`src/rtl/multicycle_sequencer.sv`:
```
// Multi-cycle control FSM: sequences FETCH/DECODE/EXEC/MEM/WB over a shared ALU and memory port.
// Optional memory-wait watchdog is compiled in with `define MEM_TIMEOUT_EN.
module multicycle_sequencer #(
  parameter int TIMEOUT_CYCLES = 255
) (
  input  logic       clk,
  input  logic       rst_n,
  input  logic       start,
  input  logic [6:0] opcode,
  input  logic       memReady,
  input  logic       branchTaken,
  output logic       instrReq,
  output logic       dataReq,
  output logic       dataWe,
  output logic       irWrite,
  output logic       pcWrite,
  output logic [1:0] pcSrc,
  output logic [1:0] ALUOp,
  output logic       ALUSrc,
  output logic       regWrite,
  output logic       memToReg,
  output logic       halted,
  output logic       fault,
  output logic [2:0] state_dbg
);

  typedef enum logic [2:0] {
    S_IDLE   = 3'd0,
    S_FETCH  = 3'd1,
    S_DECODE = 3'd2,
    S_EXEC   = 3'd3,
    S_MEM    = 3'd4,
    S_WB     = 3'd5,
    S_HALT   = 3'd6
  } state_t;

  typedef enum logic [2:0] {
    C_R, C_I, C_LOAD, C_STORE, C_BR, C_JAL, C_JALR, C_ILL
  } cls_t;

  state_t state_q, state_d;
  cls_t   cls_q;
  logic   timeout_hit;
  logic   mem_wait;

  function automatic cls_t classify(input logic [6:0] op);
    case (op)
      7'b0110011: return C_R;
      7'b0010011: return C_I;
      7'b0000011: return C_LOAD;
      7'b0100011: return C_STORE;
      7'b1100011: return C_BR;
      7'b1101111: return C_JAL;
      7'b1100111: return C_JALR;
      default:    return C_ILL;
    endcase
  endfunction

  // A request is outstanding and the memory has not answered this cycle.
  assign mem_wait = ((state_q == S_FETCH) || (state_q == S_MEM)) && !memReady;

`ifdef MEM_TIMEOUT_EN
  localparam int CW = ($clog2(TIMEOUT_CYCLES + 1) > 8) ? $clog2(TIMEOUT_CYCLES + 1) : 8;
  logic [CW-1:0] wait_q;
  logic          fault_q;

  assign timeout_hit = mem_wait && (wait_q == CW'(TIMEOUT_CYCLES - 1));

  always_ff @(posedge clk or negedge rst_n) begin
    if (!rst_n) begin
      wait_q  <= '0;
      fault_q <= 1'b0;
    end else begin
      wait_q <= mem_wait ? wait_q + 1'b1 : '0;
      if (timeout_hit) fault_q <= 1'b1;
    end
  end

  assign fault = fault_q;
`else
  logic unused_timeout;
  assign unused_timeout = (TIMEOUT_CYCLES == 0) ^ mem_wait;
  assign timeout_hit    = 1'b0;
  assign fault          = 1'b0;
`endif

  always_ff @(posedge clk or negedge rst_n) begin
    if (!rst_n) begin
      state_q <= S_IDLE;
      cls_q   <= C_ILL;
    end else begin
      state_q <= state_d;
      if (state_q == S_DECODE) cls_q <= classify(opcode);
    end
  end

  always_comb begin
    state_d  = state_q;
    instrReq = 1'b0;
    dataReq  = 1'b0;
    dataWe   = 1'b0;
    irWrite  = 1'b0;
    pcWrite  = 1'b0;
    pcSrc    = 2'b00;
    ALUOp    = 2'b00;
    ALUSrc   = 1'b0;
    regWrite = 1'b0;
    memToReg = 1'b0;
    halted   = 1'b0;
    case (state_q)
      S_IDLE: if (start) state_d = S_FETCH;
      S_FETCH: begin
        instrReq = 1'b1;
        irWrite  = memReady;
        if (memReady)         state_d = S_DECODE;
        else if (timeout_hit) state_d = S_HALT;
      end
      S_DECODE: state_d = (classify(opcode) == C_ILL) ? S_HALT : S_EXEC;
      S_EXEC: begin
        case (cls_q)
          C_R: begin
            ALUOp   = 2'b10;
            state_d = S_WB;
          end
          C_I: begin
            ALUSrc  = 1'b1;
            state_d = S_WB;
          end
          C_LOAD, C_STORE: begin
            ALUSrc  = 1'b1;
            state_d = S_MEM;
          end
          C_BR: begin
            ALUOp   = 2'b01;
            pcWrite = 1'b1;
            pcSrc   = {1'b0, branchTaken};
            state_d = S_FETCH;
          end
          C_JAL, C_JALR: begin
            ALUOp   = 2'b11;
            ALUSrc  = 1'b1;
            state_d = S_WB;
          end
          default: state_d = S_HALT;
        endcase
      end
      // Address-phase ALU controls stay up for the whole data access.
      S_MEM: begin
        dataReq = 1'b1;
        dataWe  = (cls_q == C_STORE);
        ALUSrc  = 1'b1;
        if (memReady) begin
          if (cls_q == C_STORE) begin
            pcWrite = 1'b1;
            state_d = S_FETCH;
          end else begin
            state_d = S_WB;
          end
        end else if (timeout_hit) begin
          state_d = S_HALT;
        end
      end
      S_WB: begin
        regWrite = 1'b1;
        pcWrite  = 1'b1;
        memToReg = (cls_q == C_LOAD) || (cls_q == C_JAL) || (cls_q == C_JALR);
        pcSrc    = (cls_q == C_JAL) ? 2'b01 : (cls_q == C_JALR) ? 2'b10 : 2'b00;
        state_d  = S_FETCH;
      end
      S_HALT: halted = 1'b1;
      default: state_d = S_IDLE;
    endcase
  end

  assign state_dbg = state_q;

endmodule

```
`config.mk`:
```
export PLATFORM = ihp-sg13g2
export DESIGN_NAME = multicycle_sequencer
export DESIGN_NICKNAME = d
export VERILOG_FILES = /design/src/rtl/multicycle_sequencer.sv
export SDC_FILE = /design/constraint.sdc
export NUM_CORES = 1
export LEC_CHECK = 0
export ABC_CLOCK_PERIOD_IN_PS = 1700
export BUFFER_PORTS_ARGS = -buffer_cell sg13g2_buf_2
export CAP_MARGIN = 10
export CORE_AREA = 35 35 98 101
export DETAILED_ROUTE_END_ITERATION = 12
export DIE_AREA = 0 0 133 136
export PLACE_DENSITY_LB_ADDON = 0.3
export SETUP_SLACK_MARGIN = 0.05
export SYNTH_ARGS = -nofsm -noshare
export SYNTH_HDL_FRONTEND = slang
export SYNTH_SLANG_ARGS = --single-unit
```
`constraint.sdc`:
```
create_clock -name clk -period 1.7 [get_ports clk]
set_input_delay 0.34 -clock clk [delete_from_list [all_inputs] [get_ports clk]]
set_output_delay 0.34 -clock clk [all_outputs]
set_load 0.1 [all_outputs]
```
==> metrics.yaml, run 1 <==
logic_synthesis:
  synthCells: 93
  syn_nets: 105
  synth_ff_type: "dfrbpq_1"
  yosysWarnings: 1
  yosysSeqAreaShare: 0.263
  yosysUniqueCellTypes: 26
  synth_area_per_cell_um2: 12.0
  syn_area_um2: 1120
  synth-seq-cells: 6
job:
  drv_cap: 0
clock_tree:
  clk_latency_ns: 0.15
  clock-sinks: 6
  postCtsSetupRepairBufs: 0
  tritoncts: "done"
  htree_levels: 1
  clock_path_buffers: 2
  numCtsBuffers: 3
  cts_hold_buf: 0
  post_cts_resize_count: 0
  clk_pin_slew_ns: 0.05
  cts_root_buf: "buf_2"
worst_setup_path:
  cp-startpoint: "cls_q[2]"
  setup.worst_path.end_class: "output port"
  r2r_start: "state_dbg[0]"
  reg2reg_depth: 4
  critical_path.endpoint: "ALUSrc"
  reg2reg_slack_ns: 0.74
  critPathArrivalTime_ns: 1.14
  cp-start-kind: "flop"
  critPathRequiredTime_ns: 1.36
  critPathKind: "flop to output port"
  rr_endpoint: "cls_q[0]"
  crit_fanout: 8
grt:
  grt_max_degree: 9
  grt_pass1_wl_mm: 4.66
  grt.overflow.total: 0
  groute.usage.overall: 0.0240
  grt_pass1_vias: 691
  antenna_found_initial: 0
sta:
  finalWorstSetupSlack_ns: 0.219
  worst_slew_pin_slew_ns: 0.231
  grt_setup_unrepaired: "no"
  max_slew_margin: 0.908
  drv_fanout: 0
  post-route-min-period_ns: 1.48
  setup_violations: 0
  hold_viol: 0
  period_share: 0.871
  holdWs_ns: 0.337
  fmax_mhz: 675
  drv_slew: 0
  fin_worst_skew_ns: 0.00781
power:
  powerDensity_nw_per_um2: 806
  cellLeakagePower_nw: 155
  ir_drop_mv: 4.87
  total_power_mw: 1.13
routing:
  viasPerCell: 5.47
  metal4WireLength_um: 8
  wirelength_mm: 3.16
  vias: 673
  drc: 0
  wl_metal2_mm: 1.69
  drt_iter0_markers: 27
  metal3_length_mm: 1.46
  routedWlPerCell_um: 25.7
  postRouteAntennaNets: 0
  first_pass_iters: 4
placement:
  hpwl_mm: 2.70
  place_congestion: 0.489
  placedCellCount: 119
  dpl_worst_slack_ns: 0.394
  port_buffers: 27
finish:
  nets: 136
  fillers: 258
  drive_above_1_share: 0.341
  syn2layout_area_growth_pct: 24.8
  multi_input_area_um2: 728
  antenna_cells: 0
  seqCellArea_um2: 299
  final-instance-count-excl-fill: 123
die:
  dieArea_um2: 18100
  die_h_um: 136
  row_count: 16
  fp.coreArea_um2: 3800
  taps: 0
  die_w_um: 133
  initial_utilization: 0.294
  ios: 29
status:
  outcome: "finished clean"
min_path:
  holdCritPathClass: "flop to flop"
==> Yosys cell counts, drive strengths merged (3+ instances only) <==
cell type	number	share of area
a21o	3	0.034
buf	7	0.079
o21ai	7	0.057
dfrbpq	6	0.26
nand2	6	0.039
inv	7	0.034
nor4	4	0.039
nand2b	9	0.073
a21oi	6	0.049
nand3	4	0.032
nor2b	5	0.041
nor2	11	0.071
==> worst max-delay path: stages, from the launching register on <==
cell      delay, ns
dfrbpq_1       0.28
buf_1          0.17
o21ai_1        0.10
a21oi_1        0.10
a21o_2         0.13
buf_2          0.22
==> metal layers <==
layer / vias up / track usage / share of wire
Metal1: 374 / - / -
Metal3: 4 / 0.0414 / 0.46
Metal5: - / 0 / 0
Metal2: 295 / 0.0560 / 0.53
Metal4: 0 / 0 / 0.0025
==> worst min path at each step <==
| stage | from | endpoint | slack, ns | depth (start not counted) |
|---|---|---|---|---|
| floorplan | cls_q[1] | cls_q[1] | 0.41 | 2 |
| global placement | state_dbg[1] | state_dbg[1] | 0.33 | 2 |
| detailed placement | state_dbg[1] | state_dbg[1] | 0.33 | 2 |
| CTS | state_dbg[1] | state_dbg[1] | 0.34 | 2 |
| global route | state_dbg[1] | state_dbg[1] | 0.36 | 2 |
| finish | state_dbg[1] | state_dbg[1] | 0.34 | 2 |
==> state kept, by name, indices dropped and copies added, names as in the netlist <==
signal	flops
cls_q	3
state_dbg	3
==> metrics by stage <==
| stage | utilization | instance area [um^2] | setup TNS, ns |
|---|---|---|---|
| 3_3_place_gp | 0.358 | 1360 | 0 |
| 6_report | 0.367 | 1400 | 0 |
| 5_1_grt | 0.367 | 1400 | 0 |
| 3_5_place_dp | 0.358 | 1360 | 0 |
| 4_1_cts | 0.367 | 1400 | 0 |
| 2_1_floorplan | - | 1170 | -0.00528 |
==> cell type report <==
class	count	area share
multi-input combinational	72	0.521
tie	1	0.00519
inverter	7	0.0286
clock buffer	4	0.0247
sequential	6	0.214
timing repair buffer	33	0.206
==> power breakdown <==
part	switching [mW]	internal, mW	total (mW)
Clock	0.0337	0.0412	0.0751
Sequential	0.0415	0.262	0.304
Combinational	0.548	0.200	0.747
==> layout by cell type (no fill, tap or decap), types with 3 or more instances in the layout <==
master     n
buf_2     30
nand2b_1   9
nor2_1     9
o21ai_1    7
buf_1      7
inv_1      6
nand2_1    6
a21oi_1    6
nand3_1    4
nor2b_1    4
dfrbpq_1   3
dfrbpq_2   3
==> logic make-up (layout without fill, tap and decap cells) <==
group                  count (synthesis)  after routing  synth area share
AND/OR/NAND/NOR                       49             49             0.391
AO/OA/AOI/OAI                         20             20             0.185
buffers and inverters                 14             44             0.113
flip-flops                             6              6             0.263
XOR/XNOR                               2              2            0.0259
other                                  1              1           0.00648
multiplexers                           1              1            0.0162
Power figures use the tool's default switching activity.
==> run 2: changes to the inputs <==
==> constraint.sdc (replaced) <==
create_clock -name clk -period 1.7 [get_ports clk]
set_input_delay 0.085 -clock clk [delete_from_list [all_inputs] [get_ports clk]]
set_output_delay 0.085 -clock clk [all_outputs]
set_load 0.1 [all_outputs]
==> metrics.yaml, run 2 (synthesis gave the netlist of run 1 again) <==
worst_setup_path:
  reg2reg_slack_ns: 0.77
  reg2reg_depth: 4
  crit_slowest_cell: "dfrbpq_1"
  critical_path.cell_chain: "buf_1 -> nor2b_1 -> nand3_1 -> o21ai_1 -> and3_1 -> buf_2"
  slowest_delay_ns: 0.21
  rr_endpoint: "state_dbg[2]"
  crit_fanout: 6
  critPathKind: "flop to output port"
  critPathRequiredTime_ns: 1.62
  cp-start-kind: "flop"
  critPathArrivalTime_ns: 1.19
  r2r_start: "cls_q[0]"
  cp-startpoint: "state_dbg[2]"
  setup.worst_path.end_class: "output port"
clock_tree:
  cts_hold_buf: 0
  postCtsSetupRepairBufs: 0
  clk_pin_slew_ns: 0.04
  numCtsBuffers: 3
  clock_path_buffers: 2
  clk_latency_ns: 0.14
  post_cts_resize_count: 0
  cts_root_buf: "buf_2"
  clock-sinks: 6
  htree_levels: 1
  tritoncts: "done"
routing:
  metal4WireLength_um: 2
  wirelength_mm: 3.06
  vias: 678
  first_pass_iters: 4
  drt_iter0_markers: 34
  routedWlPerCell_um: 25.1
  viasPerCell: 5.56
  highest_layer: "Metal4"
  wl_metal2_mm: 1.53
  metal3_length_mm: 1.53
  drc: 0
  postRouteAntennaNets: 0
finish:
  nets: 136
  mostFrequentLayoutCell: "buf_2"
  layout_common_cells: "30 x buf_2, 9 x nand2b_1, 9 x nor2_1"
  syn2layout_area_growth_pct: 23.0
  drive_above_1_share: 0.295
  antenna_cells: 0
  final-instance-count-excl-fill: 122
placement:
  port_buffers: 27
  placedCellCount: 119
  hpwl_mm: 2.65
  place_congestion: 0.494
grt:
  antenna_found_initial: 0
  grt_pass1_wl_mm: 4.46
  grt_max_degree: 9
  grt.overflow.total: 0
  groute.usage.overall: 0.0223
  grt_pass1_vias: 716
die:
  fp.coreArea_um2: 3800
  taps: 0
  initial_utilization: 0.294
  ios: 29
  dieArea_um2: 18100
  row_count: 16
  die_w_um: 133
  die_h_um: 136
status:
  outcome: "finished clean"
sta:
  setup_violations: 0
  drv_fanout: 0
  period_share: 0.753
  worst_slew_pin_slew_ns: 0.220
  grt_setup_unrepaired: "no"
  post-route-min-period_ns: 1.28
  fmax_mhz: 781
  drv_slew: 0
  max_slew_margin: 0.912
  tns_ns: 0
  fin_worst_skew_ns: 0.00372
  hold_viol: 0
power:
  cellLeakagePower_nw: 155
  powerDensity_nw_per_um2: 793
  ir_drop_mv: 8.02
job:
  drv_cap: 0
min_path:
  holdCritPathClass: "input port to async pin"
## run 2: cell count changes in the layout (fill, tap and decap cells not counted), sizes merged
cell and delta:
buf -1
## run 2: how the worst max path moves through the flow
stage	slack (ns)	endpoint
global placement	0.60	pcWrite
CTS	0.42	pcSrc[0]
detailed placement	0.58	pcSrc[0]
finish	0.42	pcSrc[0]
floorplan	0.05	pcSrc[1]
global route	0.32	pcSrc[0]
## run 2: routing by layer
layer,track usage,vias up
Metal5,0,-
Metal4,0,0
Metal3,0.0410,2
Metal2,0.0489,302
Metal1,-,374
## run 2: stage by stage
step | setup WS [ns] | instance area (um^2) | hold WS [ns] | power [mW] | utilization
floorplan | 0.0532 | 1150 | 0.182 | 0.918 | -
global placement | 0.600 | 1350 | 0.315 | 1.04 | 0.355
detailed placement | 0.583 | 1350 | 0.317 | 1.04 | 0.355
CTS | 0.420 | 1380 | 0.169 | 1.10 | 0.362
global route | 0.320 | 1380 | 0.167 | 1.15 | 0.362
finish | 0.420 | 1380 | 0.171 | 1.09 | 0.362
## run 2: area by class of cell
class	count	area, um^2
Fill cell	267	2430
Inverter	7	38.1
Clock buffer	3	27.2
Multi-Input combinational cell	72	722
Sequential cell	6	294
Timing Repair Buffer	33	288
Tie cell	1	7.26
## run 2: worst max-delay path: cells and delay by family, from the launching register on
kind            cells  cell delay [ns]
simple gates        3             0.43
compound gates      1             0.06
flops               1             0.21
buf+inv             2             0.34
## run 2: report_power, final
group,switching (mW),internal (mW)
logic,0.535,0.195
registers,0.0433,0.256
clock network,0.0293,0.0346
total,0.607,0.485
